This run uses the ASAP7 PDK with modified .lib files. The gates' delay, capacitance and power values were changed, so the results differ from those of the original ASAP7. The other PDK files (.lef, .gds, wire RC) are unchanged.

**config.mk**
```make
export PLATFORM = asap7
export DESIGN_NAME = debug_inst_sequencer
export DESIGN_NICKNAME = d
export VERILOG_FILES = /design/src/rtl/debug_inst_sequencer.sv
export SDC_FILE = /design/constraint.sdc
export NUM_CORES = 1
export LEC_CHECK = 0
export BUFFER_PORTS_ARGS = -buffer_cell BUFx4_ASAP7_75t_R
export CAP_MARGIN = 30
export CORE_ASPECT_RATIO = 1.75
export CORE_MARGIN = 1.2
export CORE_UTILIZATION = 55
export CORNER = TC
export CTS_CLUSTER_DIAMETER = 15
export DETAILED_ROUTE_END_ITERATION = 10
export GPL_TIMING_DRIVEN = 0
export PLACE_DENSITY = 0.88
export SYNTH_ARGS = -nofsm -noshare
export SYNTH_HDL_FRONTEND = slang
export SYNTH_SLANG_ARGS = --single-unit
export TC_NLDM_LIB_FILES = /design/modified/asap7sc7p5t_AO_RVT_TT_nldm_211120.lib /design/modified/asap7sc7p5t_INVBUF_RVT_TT_nldm_220122.lib /design/modified/asap7sc7p5t_OA_RVT_TT_nldm_211120.lib /design/modified/asap7sc7p5t_SIMPLE_RVT_TT_nldm_211120.lib /design/modified/asap7sc7p5t_SEQ_RVT_TT_nldm_220123.lib
```
**constraint.sdc**
```tcl
# times in ps, capacitances in fF
create_clock -name i_clk -period 660 [get_ports i_clk]
set_clock_uncertainty 20 [all_clocks]
set_input_delay 99 -clock i_clk [delete_from_list [all_inputs] [get_ports i_clk]]
set_output_delay 99 -clock i_clk [all_outputs]
set_load 0.5 [all_outputs]
```
**src/rtl/debug_inst_sequencer.sv**
```systemverilog
// rtl/debug_inst_sequencer.sv - abstract debug command to RV32I instruction stream encoder
module debug_inst_sequencer #(
    parameter logic [11:0] DSCRATCH_CSR = 12'h7B2
) (
    input  logic        i_clk,
    input  logic        i_rst,
    input  logic        i_cmd_valid,
    output logic        o_cmd_ready,
    input  logic [1:0]  i_cmd_type,
    input  logic [2:0]  i_cmd_funct3,
    input  logic [4:0]  i_cmd_ra,
    input  logic [4:0]  i_cmd_rd,
    input  logic [31:0] i_cmd_addr,
    input  logic        i_abort,
    output logic        o_inst_valid,
    input  logic        i_inst_ready,
    output logic [31:0] o_inst,
    output logic        o_inst_last,
    output logic        o_done,
    output logic        o_err
);

    localparam logic [1:0] CMD_REG_RD = 2'b00;
    localparam logic [1:0] CMD_REG_WR = 2'b01;
    localparam logic [1:0] CMD_MEM_RD = 2'b10;
    localparam logic [1:0] CMD_MEM_WR = 2'b11;

    localparam logic [6:0] OP_LUI    = 7'b0110111;
    localparam logic [6:0] OP_LOAD   = 7'b0000011;
    localparam logic [6:0] OP_STORE  = 7'b0100011;
    localparam logic [6:0] OP_SYSTEM = 7'b1110011;
    localparam logic [2:0] F3_CSRRW  = 3'b001;
    localparam logic [2:0] F3_CSRRS  = 3'b010;

    typedef enum logic [1:0] {
        S_IDLE = 2'd0,
        S_EMIT = 2'd1,
        S_DONE = 2'd2
    } state_t;

    state_t      state_q, state_d;
    logic [1:0]  step_q, step_d;
    logic        err_q, err_d;
    logic [1:0]  type_q;
    logic [2:0]  f3_q;
    logic [4:0]  ra_q;
    logic [4:0]  rd_q;
    logic [31:0] addr_q;

    logic        accept;
    logic        cmd_legal;
    logic        xfer;
    logic        is_reg;
    logic        word_last;
    logic [31:0] word;
    logic [19:0] hi;
    logic [11:0] lo;

    assign o_cmd_ready = (state_q == S_IDLE) && !i_rst;
    assign accept      = i_cmd_valid && o_cmd_ready;
    assign xfer        = (state_q == S_EMIT) && i_inst_ready;

    // Legality is judged on the live command fields so rejection costs no EMIT cycle.
    always_comb begin
        cmd_legal = 1'b1;
        case (i_cmd_type)
            CMD_MEM_RD: begin
                if (i_cmd_ra == 5'd0) cmd_legal = 1'b0;
                case (i_cmd_funct3)
                    3'b000, 3'b001, 3'b010, 3'b100, 3'b101: ;
                    default: cmd_legal = 1'b0;
                endcase
            end
            CMD_MEM_WR: begin
                if (i_cmd_ra == 5'd0)        cmd_legal = 1'b0;
                if (i_cmd_ra == i_cmd_rd)    cmd_legal = 1'b0;
                if (i_cmd_funct3 > 3'b010)   cmd_legal = 1'b0;
            end
            default: cmd_legal = 1'b1;
        endcase
    end

    always_comb begin
        state_d = state_q;
        step_d  = step_q;
        err_d   = err_q;
        case (state_q)
            S_IDLE: begin
                if (accept) begin
                    step_d = 2'd0;
                    if (cmd_legal) begin
                        state_d = S_EMIT;
                        err_d   = 1'b0;
                    end else begin
                        state_d = S_DONE;
                        err_d   = 1'b1;
                    end
                end
            end
            S_EMIT: begin
                // Abort takes priority over a simultaneous handshake, even on the last word.
                if (i_abort) begin
                    state_d = S_DONE;
                    err_d   = 1'b1;
                end else if (xfer) begin
                    if (word_last) begin
                        state_d = S_DONE;
                        err_d   = 1'b0;
                    end else begin
                        step_d = step_q + 2'd1;
                    end
                end
            end
            S_DONE: begin
                state_d = S_IDLE;
            end
            default: begin
                state_d = S_IDLE;
                step_d  = 2'd0;
                err_d   = 1'b0;
            end
        endcase
    end

    always_ff @(posedge i_clk) begin
        if (i_rst) begin
            state_q <= S_IDLE;
            step_q  <= 2'd0;
            err_q   <= 1'b0;
            type_q  <= 2'd0;
            f3_q    <= 3'd0;
            ra_q    <= 5'd0;
            rd_q    <= 5'd0;
            addr_q  <= 32'd0;
        end else begin
            state_q <= state_d;
            step_q  <= step_d;
            err_q   <= err_d;
            if (accept) begin
                type_q <= i_cmd_type;
                f3_q   <= i_cmd_funct3;
                ra_q   <= i_cmd_ra;
                rd_q   <= i_cmd_rd;
                addr_q <= i_cmd_addr;
            end
        end
    end

    // The load/store immediate is sign-extended by the core, so round hi up when lo is negative.
    assign hi     = addr_q[31:12] + {19'd0, addr_q[11]};
    assign lo     = addr_q[11:0];
    assign is_reg = (type_q == CMD_REG_RD) || (type_q == CMD_REG_WR);
    assign word_last = is_reg || (step_q == 2'd2);

    always_comb begin
        word = 32'd0;
        case (type_q)
            CMD_REG_RD: word = {DSCRATCH_CSR, rd_q, F3_CSRRW, 5'd0, OP_SYSTEM};
            CMD_REG_WR: word = {DSCRATCH_CSR, 5'd0, F3_CSRRS, rd_q, OP_SYSTEM};
            CMD_MEM_RD: begin
                case (step_q)
                    2'd0:    word = {hi, ra_q, OP_LUI};
                    2'd1:    word = {lo, ra_q, f3_q, rd_q, OP_LOAD};
                    default: word = {DSCRATCH_CSR, rd_q, F3_CSRRW, 5'd0, OP_SYSTEM};
                endcase
            end
            CMD_MEM_WR: begin
                case (step_q)
                    2'd0:    word = {hi, ra_q, OP_LUI};
                    2'd1:    word = {DSCRATCH_CSR, 5'd0, F3_CSRRS, rd_q, OP_SYSTEM};
                    default: word = {lo[11:5], rd_q, ra_q, f3_q, lo[4:0], OP_STORE};
                endcase
            end
            default: word = 32'd0;
        endcase
    end

    assign o_inst_valid = (state_q == S_EMIT);
    assign o_inst       = o_inst_valid ? word : 32'd0;
    assign o_inst_last  = o_inst_valid && word_last;
    assign o_done       = (state_q == S_DONE);
    assign o_err        = (state_q == S_DONE) && err_q;

endmodule

```
**asap7_excerpts/config.mk**
```make
# Some lines of asap7/config.mk
# The design's config.mk overrides what is set with ?=.
export DONT_USE_CELLS          = *x1p*_ASAP7* *xp*_ASAP7*
export DONT_USE_CELLS          += SDF* ICG*
export PLACE_DENSITY ?= 0.60
export MIN_ROUTING_LAYER       ?= M2
export MIN_CLK_ROUTING_LAYER   ?= M4
export MAX_ROUTING_LAYER       ?= M7
```
**asap7_excerpts/tech.lef**
```lef
# Some lines of asap7/lef/asap7_tech_1x_201209.lef
LAYER M2
  TYPE ROUTING ;
  DIRECTION HORIZONTAL ;
  WIDTH 0.018 ;
  PITCH 0.045 0.036 ;
END M2
LAYER M3
  TYPE ROUTING ;
  DIRECTION VERTICAL ;
  PITCH 0.036 ;
  WIDTH 0.018 ;
END M3
LAYER M4
  TYPE ROUTING ;
  DIRECTION HORIZONTAL ;
  PITCH 0.048 ;
  WIDTH 0.024 ;
END M4
LAYER M5
  TYPE ROUTING ;
  DIRECTION VERTICAL ;
  PITCH 0.048 ;
  WIDTH 0.024 ;
END M5
LAYER M6
  TYPE ROUTING ;
  DIRECTION HORIZONTAL ;
  PITCH 0.064 ;
  WIDTH 0.032 ;
END M6
LAYER M7
  TYPE ROUTING ;
  DIRECTION VERTICAL ;
  PITCH 0.064 ;
  WIDTH 0.032 ;
  TYPE ROUTING ;
  DIRECTION VERTICAL ;
END M7
# Some lines of asap7/lef/asap7sc7p5t_28_R_1x_220121a.lef
SITE asap7sc7p5t
  CLASS CORE ;
  SIZE 0.054 BY 0.270 ;
END asap7sc7p5t
```
**asap7_excerpts/setRC.tcl**
```tcl
# Some lines of asap7/setRC.tcl
# Resistance in kohm and capacitance in fF, per um of wire. Final timing uses extracted values instead.
set_layer_rc -layer M2 -resistance 4.62311E-02 -capacitance 1.84542E-01
set_layer_rc -layer M3 -resistance 3.63251E-02 -capacitance 1.53955E-01
set_layer_rc -layer M4 -resistance 2.03083E-02 -capacitance 1.89434E-01
set_layer_rc -layer M5 -resistance 1.93005E-02 -capacitance 1.71593E-01
set_layer_rc -layer M6 -resistance 1.18619E-02 -capacitance 1.76146E-01
set_layer_rc -layer M7 -resistance 1.25311E-02 -capacitance 1.47030E-01
set_wire_rc -signal -resistance 3.23151E-02 -capacitance 1.73323E-01
set_wire_rc -clock -resistance 5.13971E-02 -capacitance 1.44549E-01
```
**asap7_excerpts/modified/cells.lib**
```liberty
/* modified .lib: these are not the original PDK's values */
/* Excerpt of the modified library that the flow read. It holds, for a selection of cell families,
   the type with the most instances after synthesis (run 1). It also covers part of the worst setup
   path after layout (run 1). Delay tables are given for some arcs of that path, cut to the rows and
   columns near its slews and loads. Of an arc's conditions, only those that set its delay on the
   path are kept. Further tables are examples, with their first few index points only. Units and
   nominal conditions, the same in each file, are given once. Other cells, attributes and tables are
   omitted. */
/* /design/modified/asap7sc7p5t_AO_RVT_TT_nldm_211120.lib (modified) */
library (asap7sc7p5t_AO_RVT_TT_nldm_211120) {
  delay_model : table_lookup;
  capacitive_load_unit (1,ff);
  leakage_power_unit : "1pW";
  time_unit : "1ps";
  voltage_unit : "1V";
  input_threshold_pct_fall : 50;
  input_threshold_pct_rise : 50;
  nom_voltage : 0.7;
  output_threshold_pct_fall : 50;
  output_threshold_pct_rise : 50;
  slew_lower_threshold_pct_fall : 10;
  slew_lower_threshold_pct_rise : 10;
  slew_upper_threshold_pct_fall : 90;
  slew_upper_threshold_pct_rise : 90;
  lu_table_template (delay_template_7x7_x1) {
    variable_1 : input_net_transition;
    variable_2 : total_output_net_capacitance;
  }
  cell (AO21x1_ASAP7_75t_R) {
    area : 0.08748;
    leakage_power () {
      value : 192.919;
    }
    pin (Y) {
      direction : output;
      function : "(A1 * A2) + (B)";
    }
    pin (A1) {
      direction : input;
      capacitance : 0.405898;
    }
    pin (A2) {
      direction : input;
      capacitance : 0.416115;
    }
    pin (B) {
      direction : input;
      capacitance : 0.416638;
    }
  }
  cell (AO33x2_ASAP7_75t_R) {
    area : 0.1458;
    pin (Y) {
      direction : output;
      function : "(A1 * A2 * A3) + (B1 * B2 * B3)";
      timing () {
        related_pin : "A3";
        timing_sense : positive_unate;
        timing_type : combinational;
        when : "(A1 * A2 * B1 * B2 * !B3)";
        cell_fall (delay_template_7x7_x1) {
          index_1 ("80, 160");
          index_2 ("1.44, 2.88, 5.76");
          values ( \
            "64.4553, 69.0146, 76.13", \
            "80.2145, 85.07, 92.5275" \
          );
        }
      }
    }
    pin (A1) {
      direction : input;
      capacitance : 0.359662;
    }
    pin (A2) {
      direction : input;
      capacitance : 0.313145;
    }
    pin (A3) {
      direction : input;
      capacitance : 0.33738;
    }
    pin (B1) {
      direction : input;
      capacitance : 0.383576;
    }
    pin (B2) {
      direction : input;
      capacitance : 0.341558;
    }
    pin (B3) {
      direction : input;
      capacitance : 0.356995;
    }
  }
}
/* /design/modified/asap7sc7p5t_INVBUF_RVT_TT_nldm_220122.lib (modified) */
library (asap7sc7p5t_INVBUF_RVT_TT_nldm_211120) {
  lu_table_template (delay_template_7x7_x1) {
    variable_1 : input_net_transition;
    variable_2 : total_output_net_capacitance;
  }
  power_lut_template (power_template_7x7_x1) {
    variable_1 : input_transition_time;
    variable_2 : total_output_net_capacitance;
  }
  cell (BUFx2_ASAP7_75t_R) {
    area : 0.0729;
    leakage_power () {
      value : 312.416;
    }
    pin (Y) {
      direction : output;
      function : "A";
      timing () {
        related_pin : "A";
        timing_sense : positive_unate;
        timing_type : combinational;
        cell_fall (delay_template_7x7_x1) {
          index_1 ("5, 10, 20, 40");
          index_2 ("1.44, 2.88");
          values ( \
            "18.6537, 21.7329", \
            "20.3558, 23.4569", \
            "24.0726, 27.0873", \
            "30.574, 33.7558" \
          );
        }
      }
      internal_power () {
        related_pin : "A";
        rise_power (power_template_7x7_x1) {
          index_1 ("5, 10");
          index_2 ("1.44, 2.88");
          values ( \
            "0.15989, 0.167536", \
            "0.156536, 0.163547" \
          );
        }
      }
    }
    pin (A) {
      direction : input;
      capacitance : 0.443452;
    }
  }
  cell (INVx1_ASAP7_75t_R) {
    area : 0.04374;
    leakage_power () {
      value : 99.2481;
    }
    pin (Y) {
      direction : output;
      function : "!A";
      timing () {
        related_pin : "A";
        timing_sense : negative_unate;
        timing_type : combinational;
        cell_fall (delay_template_7x7_x1) {
          index_1 ("40, 80");
          index_2 ("5.76, 11.52");
          values ( \
            "42.0588, 64.386", \
            "56.571, 81.6434" \
          );
        }
      }
    }
    pin (A) {
      direction : input;
      capacitance : 0.644725;
    }
  }
}
/* /design/modified/asap7sc7p5t_OA_RVT_TT_nldm_211120.lib (modified) */
library (asap7sc7p5t_OA_RVT_TT_nldm_211120) {
  lu_table_template (delay_template_7x7_x1) {
    variable_1 : input_net_transition;
    variable_2 : total_output_net_capacitance;
  }
  power_lut_template (power_template_7x7_x1) {
    variable_1 : input_transition_time;
    variable_2 : total_output_net_capacitance;
  }
  cell (OA21x2_ASAP7_75t_R) {
    area : 0.10206;
    leakage_power () {
      value : 391.208;
    }
    pin (Y) {
      direction : output;
      function : "(A1 * B) + (A2 * B)";
      timing () {
        related_pin : "A1";
        timing_sense : positive_unate;
        timing_type : combinational;
        cell_rise (delay_template_7x7_x1) {
          index_1 ("5, 10, 20");
          index_2 ("1.44, 2.88, 5.76");
          values ( \
            "27.135, 31.8794, 40.114", \
            "29.0916, 33.8327, 42.0571", \
            "33.3501, 38.0193, 46.2581" \
          );
        }
      }
      internal_power () {
        related_pin : "B";
        when : "(!A1 * A2)";
        rise_power (power_template_7x7_x1) {
          index_1 ("5, 10");
          index_2 ("1.44, 2.88, 5.76");
          values ( \
            "0.190512, 0.199718, 0.209059", \
            "0.18645, 0.195379, 0.204958" \
          );
        }
      }
    }
    pin (A1) {
      direction : input;
      capacitance : 0.488122;
    }
    pin (A2) {
      direction : input;
      capacitance : 0.514704;
    }
    pin (B) {
      direction : input;
      capacitance : 0.503936;
    }
  }
}
/* /design/modified/asap7sc7p5t_SIMPLE_RVT_TT_nldm_211120.lib (modified) */
library (asap7sc7p5t_SIMPLE_RVT_TT_nldm_211120) {
  lu_table_template (delay_template_7x7_x1) {
    variable_1 : input_net_transition;
    variable_2 : total_output_net_capacitance;
  }
  cell (AND2x2_ASAP7_75t_R) {
    area : 0.08748;
    leakage_power () {
      value : 224.679;
    }
    pin (Y) {
      direction : output;
      function : "(A * B)";
      timing () {
        related_pin : "A";
        timing_sense : positive_unate;
        timing_type : combinational;
        cell_fall (delay_template_7x7_x1) {
          index_1 ("40, 80");
          index_2 ("1.44, 2.88");
          values ( \
            "34.3044, 37.73", \
            "44.9503, 48.6286" \
          );
        }
      }
    }
    pin (A) {
      direction : input;
      capacitance : 0.347995;
    }
    pin (B) {
      direction : input;
      capacitance : 0.378952;
    }
  }
  cell (NAND2x1_ASAP7_75t_R) {
    area : 0.08748;
    leakage_power () {
      value : 165.136;
    }
    pin (Y) {
      direction : output;
      function : "(!A) + (!B)";
      timing () {
        related_pin : "B";
        timing_sense : negative_unate;
        timing_type : combinational;
        cell_rise (delay_template_7x7_x1) {
          index_1 ("10, 20");
          index_2 ("5.76, 11.52, 23.04");
          values ( \
            "53.8423, 93.9694, 173.896", \
            "60.1047, 100.473, 180.345" \
          );
        }
      }
    }
    pin (A) {
      direction : input;
      capacitance : 0.960478;
    }
    pin (B) {
      direction : input;
      capacitance : 0.960621;
    }
  }
  cell (NOR2x1_ASAP7_75t_R) {
    area : 0.08748;
    leakage_power () {
      value : 132.942;
    }
    pin (Y) {
      direction : output;
      function : "(!A * !B)";
      timing () {
        related_pin : "A";
        timing_sense : negative_unate;
        timing_type : combinational;
        cell_rise (delay_template_7x7_x1) {
          index_1 ("5, 10, 20");
          index_2 ("0.72, 1.44, 2.88");
          values ( \
            "10.9205, 14.2217, 20.7252", \
            "12.6897, 16.017, 22.5543", \
            "15.4987, 19.2011, 25.7735" \
          );
        }
      }
    }
    pin (A) {
      direction : input;
      capacitance : 0.741006;
    }
    pin (B) {
      direction : input;
      capacitance : 0.752713;
    }
  }
  cell (OR3x1_ASAP7_75t_R) {
    area : 0.08748;
    leakage_power () {
      value : 122.495;
    }
    pin (Y) {
      direction : output;
      function : "(A) + (B) + (C)";
      timing () {
        related_pin : "A";
        timing_sense : positive_unate;
        timing_type : combinational;
        cell_rise (delay_template_7x7_x1) {
          index_1 ("5, 10, 20");
          index_2 ("0.72, 1.44, 2.88");
          values ( \
            "14.103, 17.3469, 23.5115", \
            "15.8792, 19.117, 25.2914", \
            "18.9267, 22.1723, 28.3535" \
          );
        }
      }
    }
    pin (A) {
      direction : input;
      capacitance : 0.627;
    }
    pin (B) {
      direction : input;
      capacitance : 0.586246;
    }
    pin (C) {
      direction : input;
      capacitance : 0.586549;
    }
  }
  cell (TIELOx1_ASAP7_75t_R) {
    area : 0.04374;
    leakage_power () {
      value : 3.29462;
    }
    pin (L) {
      direction : output;
      function : "0";
    }
  }
  cell (XOR2x2_ASAP7_75t_R) {
    area : 0.16038;
    leakage_power () {
      value : 368.514;
    }
    pin (Y) {
      direction : output;
      function : "(A * !B) + (!A * B)";
      timing () {
        related_pin : "A";
        timing_sense : positive_unate;
        timing_type : combinational;
        when : "!B";
        cell_rise (delay_template_7x7_x1) {
          index_1 ("5, 10, 20");
          index_2 ("1.44, 2.88");
          values ( \
            "27.7728, 32.4829", \
            "29.2272, 33.9341", \
            "31.9239, 36.6089" \
          );
        }
      }
    }
    pin (A) {
      direction : input;
      capacitance : 0.856378;
    }
    pin (B) {
      direction : input;
      capacitance : 0.903989;
    }
  }
}
/* /design/modified/asap7sc7p5t_SEQ_RVT_TT_nldm_220123.lib (modified) */
library (asap7sc7p5t_SEQ_RVT_TT_nldm_220123) {
  lu_table_template (delay_template_7x7) {
    variable_1 : input_net_transition;
    variable_2 : total_output_net_capacitance;
  }
  power_lut_template (passive_power_template_7x1) {
    variable_1 : input_transition_time;
  }
  cell (DFFHQNx1_ASAP7_75t_R) {
    area : 0.2916;
    leakage_power () {
      value : 250.413;
    }
    pin (QN) {
      direction : output;
      function : "IQN";
      timing () {
        related_pin : "CLK";
        timing_sense : non_unate;
        timing_type : rising_edge;
        cell_rise (delay_template_7x7) {
          index_1 ("20, 40");
          index_2 ("1.44, 2.88, 5.76");
          values ( \
            "103.284, 117.73, 141.948", \
            "113.117, 127.573, 151.784" \
          );
        }
      }
    }
    pin (CLK) {
      direction : input;
      capacitance : 0.346557;
      internal_power () {
        when : "(!D * !QN)";
        fall_power (passive_power_template_7x1) {
          index_1 ("5, 10");
          values ( \
            "0.70582, 0.701598" \
          );
        }
      }
    }
    pin (D) {
      direction : input;
      capacitance : 0.40794;
    }
    ff (IQN,IQNN) {
      clocked_on : "CLK";
      next_state : "!D";
    }
  }
}
```
The following results are with the modified .lib, not the original.
After elaboration in Yosys (flattened, before gate mapping)
Index checks and enable logic that the tools add are counted.
{"block": "totals", "register_bits": 52, "inputBits": 52, "output_inout_bits": 37}
{"block": "classes", "n_addsub": 2, "magnitude_cmp": 1, "eq_ne": 20, "muxes": 26, "bitwise_logic": 1, "n_reduce_logical": 17}
{"operator": "one-hot mux 32 bit (2 select lines)", "n": 2}
{"operator": "one-hot mux 32 bit (4 select lines)", "n": 1}
{"operator": "two-way mux 32 bit", "n": 1}
{"operator": "adder 20 x 1 -> 20 bit", "n": 1}
{"operator": "two-way mux 2 bit", "n": 9}
{"operator": "equality test 2 bit, second input constant", "n": 6}
{"operator": "two-way mux 1 bit", "n": 9}
{"operator": "equality test 2 x 1 -> 1 bit, second input constant", "n": 3}
{"operator": "equality test 3 bit, second input constant", "n": 2}
{"operator": "zero test 2 bit", "n": 3}
{"operator": "!= test 2 bit, second input constant", "n": 3}
{"operator": "!= test 3 x 2 -> 1 bit, second input constant", "n": 2}
{"operator": "one-hot mux 2 bit (3 select lines)", "n": 1}
{"operator": "equality test 5 bit", "n": 1}
{"operator": "logical AND 1 bit", "n": 5}
{"operator": "zero test 5 bit", "n": 1}
{"operator": "AND reduction 5 bit", "n": 1}
{"operator": "OR reduction 5 bit", "n": 1}
{"operator": "one-hot mux 2 bit (2 select lines)", "n": 1}
{"operator": "AND reduction 4 bit", "n": 1}
{"operator": "equality test 3 x 1 -> 1 bit, second input constant", "n": 1}
{"operator": "equality test 3 x 2 -> 1 bit, second input constant", "n": 1}
{"operator": "> comparator 3 x 2 -> 1 bit, second input constant", "n": 1}
{"operator": "zero test 3 bit", "n": 1}
{"operator": "other kinds (8)", "n": 9}

Logic depth before layout (Yosys ltp)
Gate-level depths: netlist (run 1).
{"block": "depth", "ltp_word": 8, "depth_mapped": 9}

Worst setup path after synthesis (run 1)
Ideal clock, no wire load.
{"block": "synth_timing", "kind": "register to output", "from": "reg addr_q[12]", "to": "out o_inst[31]", "t_arrival_ps": 433.2, "path_slack_ps": 107.8, "stages_incl_launch_ff": 9, "n_path_buf": 2, "cell_sequence": "DFFHQNx1 OR5x1 OR5x1 OR3x1 BUFx3 OR4x1 XOR2x2 AO32x1 BUFx3"}
{"block": "synth_via", "elab_chain_len": 4, "elab_cells_between_ends": 5, "cone_classes": "1 x add/sub; 4 x mux"}
{"item": "start, declared", "line_no": "48", "source": "logic [31:0] addr_q;"}
{"item": "start signal, assigned", "line_no": "144", "source": "addr_q <= i_cmd_addr;"}
{"item": "adder 20 x 1 -> 20 bit (*)", "line_no": "150", "source": "assign hi = addr_q[31:12] + {19'd0, addr_q[11]};"}
{"item": "one-hot mux 32 bit (2 select lines), on equally long branches", "line_no": "168, 161"}
{"item": "one-hot mux 32 bit (4 select lines) (*)", "line_no": "157", "source": "case (type_q)"}
{"item": "two-way mux 32 bit (*)", "line_no": "179", "source": "assign o_inst = o_inst_valid ? word : 32'd0;"}
{"item": "end, declared", "line_no": "17", "source": "output logic [31:0] o_inst,"}
Mark *: on every way between the ends. The rest lies on a longest branch, timed or not.

Worst setup path in the final report (run 1)
{"block": "layout_timing", "from": "reg type_q[1]", "to": "out o_inst[26]"}
{"block": "layout_via", "elab_chain_len": 3, "elab_cells_between_ends": 6, "cone_classes": "3 x eq/ne; 2 x mux; 1 x reduce/logical"}
{"item": "start, declared", "line_no": "44", "source": "logic [1:0] type_q;"}
{"item": "start signal, assigned", "line_no": "140", "source": "type_q <= i_cmd_type;"}
{"item": "equality test 2 bit (tied with other cells)", "line_no": "157"}
{"item": "one-hot mux 32 bit (4 select lines) (*)", "line_no": "157"}
{"item": "two-way mux 32 bit (*)", "line_no": "179"}
Marked as above.

The excerpt's cells in the synthesized netlist (run 1)
{"lib_cell": "DFFHQNx1", "n": 52, "total_area_um2": 15.163}
{"lib_cell": "BUFx2", "n": 47, "total_area_um2": 3.426}
{"lib_cell": "OA21x2", "n": 46, "total_area_um2": 4.695}
{"lib_cell": "INVx1", "n": 30, "total_area_um2": 1.312}
{"lib_cell": "AO21x1", "n": 21, "total_area_um2": 1.837}
{"lib_cell": "OR3x1", "n": 16, "total_area_um2": 1.400}
{"lib_cell": "NAND2x1", "n": 15, "total_area_um2": 1.312}
{"lib_cell": "AND2x2", "n": 14, "total_area_um2": 1.225}
{"lib_cell": "XOR2x2", "n": 8, "total_area_um2": 1.283}
{"lib_cell": "NOR2x1", "n": 5, "total_area_um2": 0.437}
{"lib_cell": "AO33x2", "n": 1, "total_area_um2": 0.146}
{"lib_cell": "TIELOx1", "n": 1, "total_area_um2": 0.044}
{"lib_cell": "other types (20)", "n": 121, "total_area_um2": 15.324}
{"lib_cell": "total", "n": 377, "total_area_um2": 47.604}

Cell delays on the worst setup path of the routed design (run 1)
With extracted wires. A load is pins plus wire; the timer also models wire resistance, so a delay can differ from the table's value at that load.
{"block": "layout_launch", "kind": "register to output", "launch_clk_at_ps": 55.9}
{"lib_cell": "DFFHQNx1", "arc": "CLK->QN", "edge_in_out": "rise->rise", "input_wire_delay_ps": 0.0, "input_transition_ps": 23.0, "load_fF": 2.89, "cell_delay_ps": 119.2}
{"lib_cell": "INVx1", "arc": "A->Y", "edge_in_out": "rise->fall", "input_wire_delay_ps": 0.3, "input_transition_ps": 68.3, "load_fF": 6.56, "cell_delay_ps": 55.2}
{"lib_cell": "AND2x2", "arc": "A->Y", "edge_in_out": "fall->fall", "input_wire_delay_ps": 0.7, "input_transition_ps": 70.6, "load_fF": 1.79, "cell_delay_ps": 43.3}
{"lib_cell": "NAND2x1", "arc": "B->Y", "edge_in_out": "fall->rise", "input_wire_delay_ps": 0.1, "input_transition_ps": 14.1, "load_fF": 5.76, "cell_delay_ps": 56.1}
{"lib_cell": "NAND2x1", "arc": "B->Y", "edge_in_out": "rise->fall", "input_wire_delay_ps": 0.9, "input_transition_ps": 104.6, "load_fF": 6.23, "cell_delay_ps": 85.6}
{"lib_cell": "AO33x2", "arc": "A3->Y", "edge_in_out": "fall->fall", "input_wire_delay_ps": 0.5, "input_transition_ps": 110.0, "load_fF": 0.88, "cell_delay_ps": 68.5}
{"lib_cell": "BUFx2", "arc": "A->Y", "edge_in_out": "fall->fall", "input_wire_delay_ps": 0.1, "input_transition_ps": 15.5, "load_fF": 0.50, "cell_delay_ps": 20.4}
{"lib_cell": "BUFx4", "arc": "A->Y", "edge_in_out": "fall->fall", "input_wire_delay_ps": 0.0, "input_transition_ps": 6.7, "load_fF": 0.65, "cell_delay_ps": 24.2}
{"block": "layout_path_end", "t_arrival_ps": 531.3, "required_ps": 541.0, "path_slack_ps": 9.7}

The following results are with the modified .lib, not the original.
==> results of run 1 <==
==> power by group through the flow <==
stage / sequential (W) / combinational, W / clock [W]
final: 0.000140 / 0.0000677 / 0.0000426
after global routing: 0.000140 / 0.0000703 / 0.0000457
after CTS: 0.000140 / 0.0000666 / 0.0000429
after detailed placement: 0.000145 / 0.0000645 / 0
after global placement: 0.000145 / 0.0000637 / 0
after floorplan: 0.000143 / 0.0000475 / 0
==> layer usage <==
layer / wire length [um] / track usage, %
M5: 81 / 4.56
M2: 333 / 17.9
M7: 0 / 0
M6: 0 / 0
M4: 126 / 3.24
M3: 656 / 24.7
==> cells by family after synthesis <==
logic type | after synthesis
buf+inv | 79
xor+xnor | 16
other cells | 1
compound gates | 157
simple gates | 72
flops | 52
==> flip-flops by register name (all words and copies together), names as in the netlist <==
signal   cells
addr_q      32
err_q        1
f3_q         3
ra_q         5
rd_q         5
state_q      2
step_q       2
type_q       2
==> Yosys cell counts (all sizes together) <==
master   n  area (um2)
OA211    7       0.816
OR2      3       0.262
AO22     1       0.131
AO222    2       0.350
BUF     49        3.60
OA222    8        1.40
AOI221   6        1.22
AO221    1       0.146
AO32    10        1.17
AND2    14        1.22
OAI21   45        5.25
OR5      5       0.583
AND3    10       0.875
TIELO    1      0.0437
INV     30        1.31
OAI22    4       0.583
AOI22    1       0.146
OA22     1       0.146
AO21    21        1.84
DFFHQN  52        15.2
NAND2   15        1.31
AND4     1       0.102
XOR2     8        1.28
AOI21    3       0.350
AO33     1       0.146
NOR2     5       0.437
OR3     16        1.40
XNOR2    8        1.31
OA21    46        4.69
OR4      3       0.306
==> critical path: stages, from the launching register on <==
cell and delay, ps:
DFFHQNx1 119, INVx1 55, AND2x2 43, NAND2x1 56, NAND2x1 86, AO33x2 69
BUFx2 20, BUFx4 24
==> final cells by class <==
class                      count  area [um2]
tap                           90        2.62
timing repair buffer          93        9.40
multi-input combinational    245        27.5
buffer                        49        3.60
sequential                    52        15.2
fill                         463        24.2
tie                            1      0.0437
clock buffer                   8       0.831
inverter                      30        1.31
==> path summary, 6_finish.rpt <==
| kind | start | end | slack (ps) | cells after the start |
|---|---|---|---|---|
| worst max-delay path | type_q[1]$_SDFFE_PP0P_ | o_inst[26] | 10 | 7 |
| worst min-delay path | i_cmd_addr[13] | addr_q[13]$_SDFFE_PP0P_ | 44 | 2 |
| worst max register to register | state_q[0]$_SDFFE_PP0P_ | addr_q[10]$_SDFFE_PP0P_ | 263 | 7 |
| worst min register to register | ra_q[4]$_SDFFE_PP0P_ | ra_q[4]$_SDFFE_PP0P_ | 94 | 2 |
==> cell usage in the layout (no fill, tap or decap) <==
| master | count |
|---|---|
| AND2x2 | 14 |
| XOR2x2 | 8 |
| OAI21x1 | 45 |
| BUFx3 | 8 |
| AOI221x1 | 6 |
| AO222x2 | 2 |
| OA211x2 | 7 |
| OAI22x1 | 4 |
| AOI21x1 | 3 |
| NOR2x1 | 5 |
| XNOR2x2 | 6 |
| AO21x1 | 21 |
| OA21x2 | 46 |
| AND3x1 | 10 |
| INVx1 | 30 |
| AO22x1 | 1 |
| TIELOx1 | 1 |
| OR4x1 | 3 |
| AND4x1 | 1 |
| OR3x1 | 16 |
| AOI22x1 | 1 |
| NAND2x1 | 15 |
| AO221x1 | 1 |
| BUFx4 | 92 |
| XNOR2x1 | 2 |
| AO33x2 | 1 |
| OR2x2 | 3 |
| OA222x2 | 8 |
| AO32x1 | 10 |
| OA22x2 | 1 |
| OR5x1 | 5 |
| BUFx8 | 1 |
| BUFx2 | 49 |
| DFFHQNx1 | 52 |
==> stage by stage <==
stage / area [um2] / TNS [ps] / hold WS, ps / setup slack, ps / util (%)
after global routing: 60.5 / -2.30 / 40.6 / -2.30 / 71.4
final: 60.5 / 0 / 44.3 / 9.67 / 71.4
after CTS: 60.3 / 0 / 44.2 / 2.17 / 71.2
after detailed placement: 59.1 / 0 / 92.0 / 64.3 / 69.8
after global placement: 59.1 / 0 / 89.1 / 65.3 / 69.8
after floorplan: 47.6 / 0 / 83.6 / 108 / -
==> summary.md, run 1 <==
| Metric | Value |
|---|---|
| Outcome | `finished, final reports clean` |
| Vias per inst | `7.07` |
| Max Clk Rate | `1540 MHz` |
| Slew headroom | `61.7%` |
| Crit end category | `output port` |
| CTS Root Cell | `BUFx4` |
| Switching power | `0.0000584 W` |
| Initial Util | `56.2%` |
| Bufs on Longest Clock Path | `2` |
| Cell count after placement | `554` |
| Endpoints failing setup | `0` |
| Port bufs | `87` |
| Hold Vio Cnt, Final | `0` |
| Sequential-to-total area share from yosys stat | `31.9%` |
| Global placement routability congestion | `0.587` |
| Peak VDD IR | `1.40 mV` |
| Overflow after GRT | `0` |
| Unique masters post-synth | `32` |
| CTS tree | `done` |
| DRT antenna net count | `0` |
| Routed wire length | `1.20 mm` |
| Antenna cells | `0` |
| Initial DRC Count | `93` |
| First-pass iteration count of the detailed router | `4` |
| Xor/xnor share of the synthesized area | `5.45%` |
| Post-detail-place hpwl | `970 um` |
| Num CTS Buffers | `5` |
| Die area | `139 um2` |
| Share of layout cells above drive strength 1 | `51.5%` |
| Leakage power | `106 nW` |
| Final Slew Violations | `0` |
| Mapped Area | `47.6 um2` |
| Post_cts resized | `0` |
| Gr usage total | `10.5%` |
| Layout Nets | `529` |
| Total power draw | `0.000250 W` |
| Pint | `0.000192 W` |
| Compound-Gate Fraction of Synth Area | `38.6%` |
| Worst-Skew Late Latency | `56 ps` |
| Sequential power share | `55.9%` |
| Area share of and/or/nand/nor cells after synthesis | `13.7%` |
| DRC viols | `0` |
| H-Tree Depth | `2` |
| Main combinational cell family by area after synthesis | `compound AO/OA/AOI/OAI gates` |
| CTS Hold Buffers Added | `0` |
| Tmin final | `650 ps` |
| Worst EP required | `541 ps` |
| Fin crit share | `98.5%` |
| Syn Nets | `429` |
| Adder-Cell Fraction of Synth Area | `0%` |
| Cell Rows | `45` |
| Largest net degree at the start of global routing | `15` |
| Routed length per instance | `2.11 um` |
| Worst EP arrival | `531 ps` |
| I/O pin count | `89` |
| Avg Cell Area, Syn | `0.126 um2` |
| Post-CTS setup buffer count | `4` |
| Synthesis Warnings | `1` |
| Power Dens Cells | `4140 nW/um2` |
| Die H | `14.7 um` |
| CTS clk-pin slew, worst paths | `23 ps` |
| Fin cells | `568` |
| Vias | `4013` |
| Vias in the first global route | `3868` |
| First-pass GRT wire length | `1.83 mm` |
| Synth Register Bits | `52` |
| CP Launch Type | `register` |
| Crit Path Category | `reg -> out` |
| Synth-to-Final Area Change | `27.0%` |
| Num Clock Sinks | `52` |
| Mapped Cells | `377` |
| Core Area | `84.6 um2` |
| Die width | `9.43 um` |
| Switching share of power | `23.4%` |
| Maximum Capacitance Violations | `0` |
| Combinational power share | `27.1%` |
| Worst Tran Pin Value | `122 ps` |
| Worst min path class | `in -> reg` |
| Clk network pwr share | `17.0%` |
| CP max FO | `9` |
Power figures use the tool's default switching activity.
==> run 2, diff against run 1 <==
--- a/config.mk
+++ b/config.mk
@@ -9,12 +9,13 @@
 export CAP_MARGIN = 30
 export CORE_ASPECT_RATIO = 1.75
 export CORE_MARGIN = 1.2
-export CORE_UTILIZATION = 55
+export CORE_UTILIZATION = 45
 export CORNER = TC
 export CTS_CLUSTER_DIAMETER = 15
 export DETAILED_ROUTE_END_ITERATION = 10
 export GPL_TIMING_DRIVEN = 0
-export PLACE_DENSITY = 0.88
+export PLACE_DENSITY = 0.76
+export SETUP_SLACK_MARGIN = 40.0
 export SYNTH_ARGS = -nofsm -noshare
 export SYNTH_HDL_FRONTEND = slang
 export SYNTH_SLANG_ARGS = --single-unit
The following results are with the modified .lib, not the original.
==> run 2 against run 1 <==
Against the previous run:
- final cell count increased by 2.1%
- routed wire length rose by 1.0%
- sequential share of layout area down 0.32 points
- largest power group unchanged
- sequential power is essentially flat
- register-to-register slack improved by 12 ps
- utilization down 11 points
- via count down 1.4%
- die area increased by 17%
- largest cell class unchanged
- highest routed layer unchanged
- worst setup slack improved by 31 ps
- final area grew 1.3%
- global-route usage down 1.4 points
- clock power hardly changed
==> summary.md, run 2 (synthesized netlist as in run 1, its figures left out) <==
| Metric | Value |
|---|---|
| Share of layout cells above drive strength 1 | `52.5% (was 51.5%)` |
| Largest net degree at the start of global routing | `15 (unchanged)` |
| Bufs on Longest Clock Path | `2 (unchanged)` |
| Clk network pwr share | `17.1% (was 17.0%)` |
| Most flops, register | `addr_q (unchanged)` |
| Max reg flops | `32 (unchanged)` |
| Peak VDD IR | `1.21 mV (was 1.40 mV)` |
| First-pass iteration count of the detailed router | `4 (unchanged)` |
| Cells on worst reg2reg path | `8 (was 7)` |
| RSZ-0062 raised after global routing | `true` |
| Crit Path Category | `reg -> out (unchanged)` |
| Vias in the first global route | `3849 (was 3868)` |
| DRC viols | `0 (unchanged)` |
| Routed length per instance | `2.09 um (was 2.11 um)` |
| Layout Nets | `533 (was 529)` |
| Num CTS Buffers | `5 (unchanged)` |
| Slew headroom | `70.5% (was 61.7%)` |
| Die H | `16.0 um (was 14.7 um)` |
| Routed wire length | `1.21 mm (was 1.20 mm)` |
| Switching power | `0.0000591 W (was 0.0000584 W)` |
| DRT antenna net count | `0 (unchanged)` |
| Max Clk Rate | `1610 MHz (was 1540 MHz)` |
| Combinational power share | `27.5% (was 27.1%)` |
| Initial Util | `46.6% (was 56.2%)` |
| Power Dens Cells | `4100 nW/um2 (was 4140 nW/um2)` |
| Die width | `10.2 um (was 9.43 um)` |
| Leading cell type in the layout, fill and taps excluded | `BUFx4 (unchanged)` |
| Crit-path leading delay family | `simple AND/OR/NAND/NOR gates (unchanged)` |
| Slowest stage delay, CP | `106 ps (was 119 ps)` |
| Final Slew Violations | `0 (unchanged)` |
| Cell Rows | `49 (was 45)` |
| Endpoints failing setup | `0 (unchanged)` |
| Maximum Capacitance Violations | `0 (unchanged)` |
| CP bufs+invs | `3 (unchanged)` |
| Crit end category | `output port (unchanged)` |
| Antenna cells | `0 (unchanged)` |
| Sequential power share | `55.4% (was 55.9%)` |
| Most frequent cells in the layout | `BUFx4 (92), DFFHQNx1 (52), BUFx2 (48) (was BUFx4 (92), DFFHQNx1 (52), BUFx2 (49))` |
| Port bufs | `87 (unchanged)` |
| Synth-to-Final Area Change | `28.6% (was 27.0%)` |
| Vias | `3957 (was 4013)` |
| Post-DP Area | `59.3 um2 (was 59.1 um2)` |
| Worst Tran Pin Value | `94.3 ps (was 122 ps)` |
| H-Tree Depth | `2 (unchanged)` |
| I/O pin count | `89 (unchanged)` |
| CP max FO | `9 (unchanged)` |
| Fin crit share | `93.9% (was 98.5%)` |
| Num Clock Sinks | `52 (unchanged)` |
| Crit. path cell count | `9 (was 7)` |
| CTS Hold Buffers Added | `0 (unchanged)` |
| Initial DRC Count | `96 (was 93)` |
| First-pass GRT wire length | `1.88 mm (was 1.83 mm)` |
| Worst min path class | `in -> reg (unchanged)` |
| Worst-Skew Late Latency | `57 ps (was 56 ps)` |
| Leakage power | `108 nW (was 106 nW)` |
| Worst EP required | `541 ps (about the same)` |
| Top flop regs | `addr_q (32), ra_q (5), rd_q (5) (unchanged)` |
| CTS Root Cell | `BUFx4 (unchanged)` |
| Core Area | `102 um2 (was 84.6 um2)` |
| Outcome | `finished, final reports clean (unchanged)` |
| Hold path cells | `2 (unchanged)` |
| Setup TNS | `0 ps (unchanged)` |
| CTS tree | `done (unchanged)` |
| Die area | `163 um2 (was 139 um2)` |
| CP Cell Sequence | `OR5x1 > OR5x1 > OR3x1 > BUFx3 > OR4x1 > XOR2x2 > AO32x1 > BUFx3 > BUFx4 (was INVx1 > AND2x2 > NAND2x1 > NAND2x1 > AO33x2 > BUFx2 > BUFx4)` |
| Hold Vio Cnt, Final | `0 (unchanged)` |
| Gr usage total | `9.12% (was 10.5%)` |
| CTS clk-pin slew, worst paths | `25 ps (was 23 ps)` |
| Crit-path slowest cell | `DFFHQNx1 (unchanged)` |
| Post-detail-place hpwl | `991 um (was 970 um)` |
| Overflow after GRT | `0 (unchanged)` |
| Global placement routability congestion | `0.595 (was 0.587)` |
| Tmin final | `620 ps (was 650 ps)` |
| Vias per inst | `6.82 (was 7.07)` |
| Worst EP arrival | `501 ps (was 531 ps)` |
| Switching share of power | `23.5% (was 23.4%)` |
| Pint | `0.000192 W (about the same)` |
| CP Launch Type | `register (unchanged)` |
| Post-route cell area | `61.2 um2 (was 60.5 um2)` |
==> run 2: cell types whose count changed in the layout (fill, tap and decap cells not counted) <==
cell,delta
BUFx2,-1
NAND2x1,-3
NAND2x2,+3
BUFx3,+5
==> run 2: layout make-up <==
class	instances	area [um2]
Inverter	30	1.31
Sequential cell	52	15.2
Timing Repair Buffer	97	9.75
Tap cell	98	2.86
Buffer	49	3.62
Multi-Input combinational cell	245	27.7
Clock buffer	8	0.831
Tie cell	1	0.0437
Fill cell	559	40.9
==> run 2: worst paths after layout <==
kind	startpoint	end	slack [ps]
worst max-delay path	addr_q[13]$_SDFFE_PP0P_	o_inst[31]	40
worst min-delay path	i_cmd_addr[15]	addr_q[15]$_SDFFE_PP0P_	43
worst max register to register	state_q[0]$_SDFFE_PP0P_	addr_q[4]$_SDFFE_PP0P_	275
worst min register to register	ra_q[4]$_SDFFE_PP0P_	ra_q[4]$_SDFFE_PP0P_	93
==> run 2: power by group through the flow <==
stage | Clock (W) | Sequential, W | Combinational (W)
3_3_place_gp | 0 | 0.000145 | 0.0000641
3_5_place_dp | 0 | 0.000145 | 0.0000646
2_1_floorplan | 0 | 0.000143 | 0.0000475
4_1_cts | 0.0000430 | 0.000140 | 0.0000675
6_report | 0.0000429 | 0.000139 | 0.0000691
5_1_grt | 0.0000455 | 0.000140 | 0.0000718
==> run 2: worst register-to-register path, stage delays in order, from the launching register on <==
cell      delay, ps
DFFHQNx1        106
BUFx3            31
AND3x1           27
BUFx2            22
NAND2x1          22
BUFx2            36
BUFx2            49
OAI21x1          21
OA21x2           33
==> run 2: timing repair <==
| item | CTS | global route |
|---|---|---|
| gates cloned | 0 | 0 |
| endpoints found under the setup margin | 12 | 3 |
| resized for setup | 1 | 3 |
| pin swaps | 1 | 0 |
| hold endpoints to repair | 0 | 0 |
| setup buffers | 7 | 3 |
==> run 2: per-stage QoR <==
step                      hold WS, ps  std cells  power [W]  util (%)  worst slack, ps
after floorplan                  83.6        377   0.000191         -              108
after global placement           88.4        562   0.000209      58.1             68.0
after detailed placement         91.3        562   0.000210      58.1             67.8
after CTS                        43.9        577   0.000250      59.6             34.2
after global routing             40.8        580   0.000257      59.9             34.0
final                            42.8        580   0.000251      59.9             40.4
==> run 2: routing by layer <==
layer  routed length (um)  global-route usage [%]  vias to the layer above  part of all wire (%)
M1                      -                       -                     1541                     -
M3                    670                    21.3                      276                    55
M6                      0                       0                        0                     0
M4                    120                    2.65                       56                   9.9
M5                     54                    2.99                        0                   4.5
M2                    364                    16.5                     2084                    30
M7                      0                       0                        -                     0
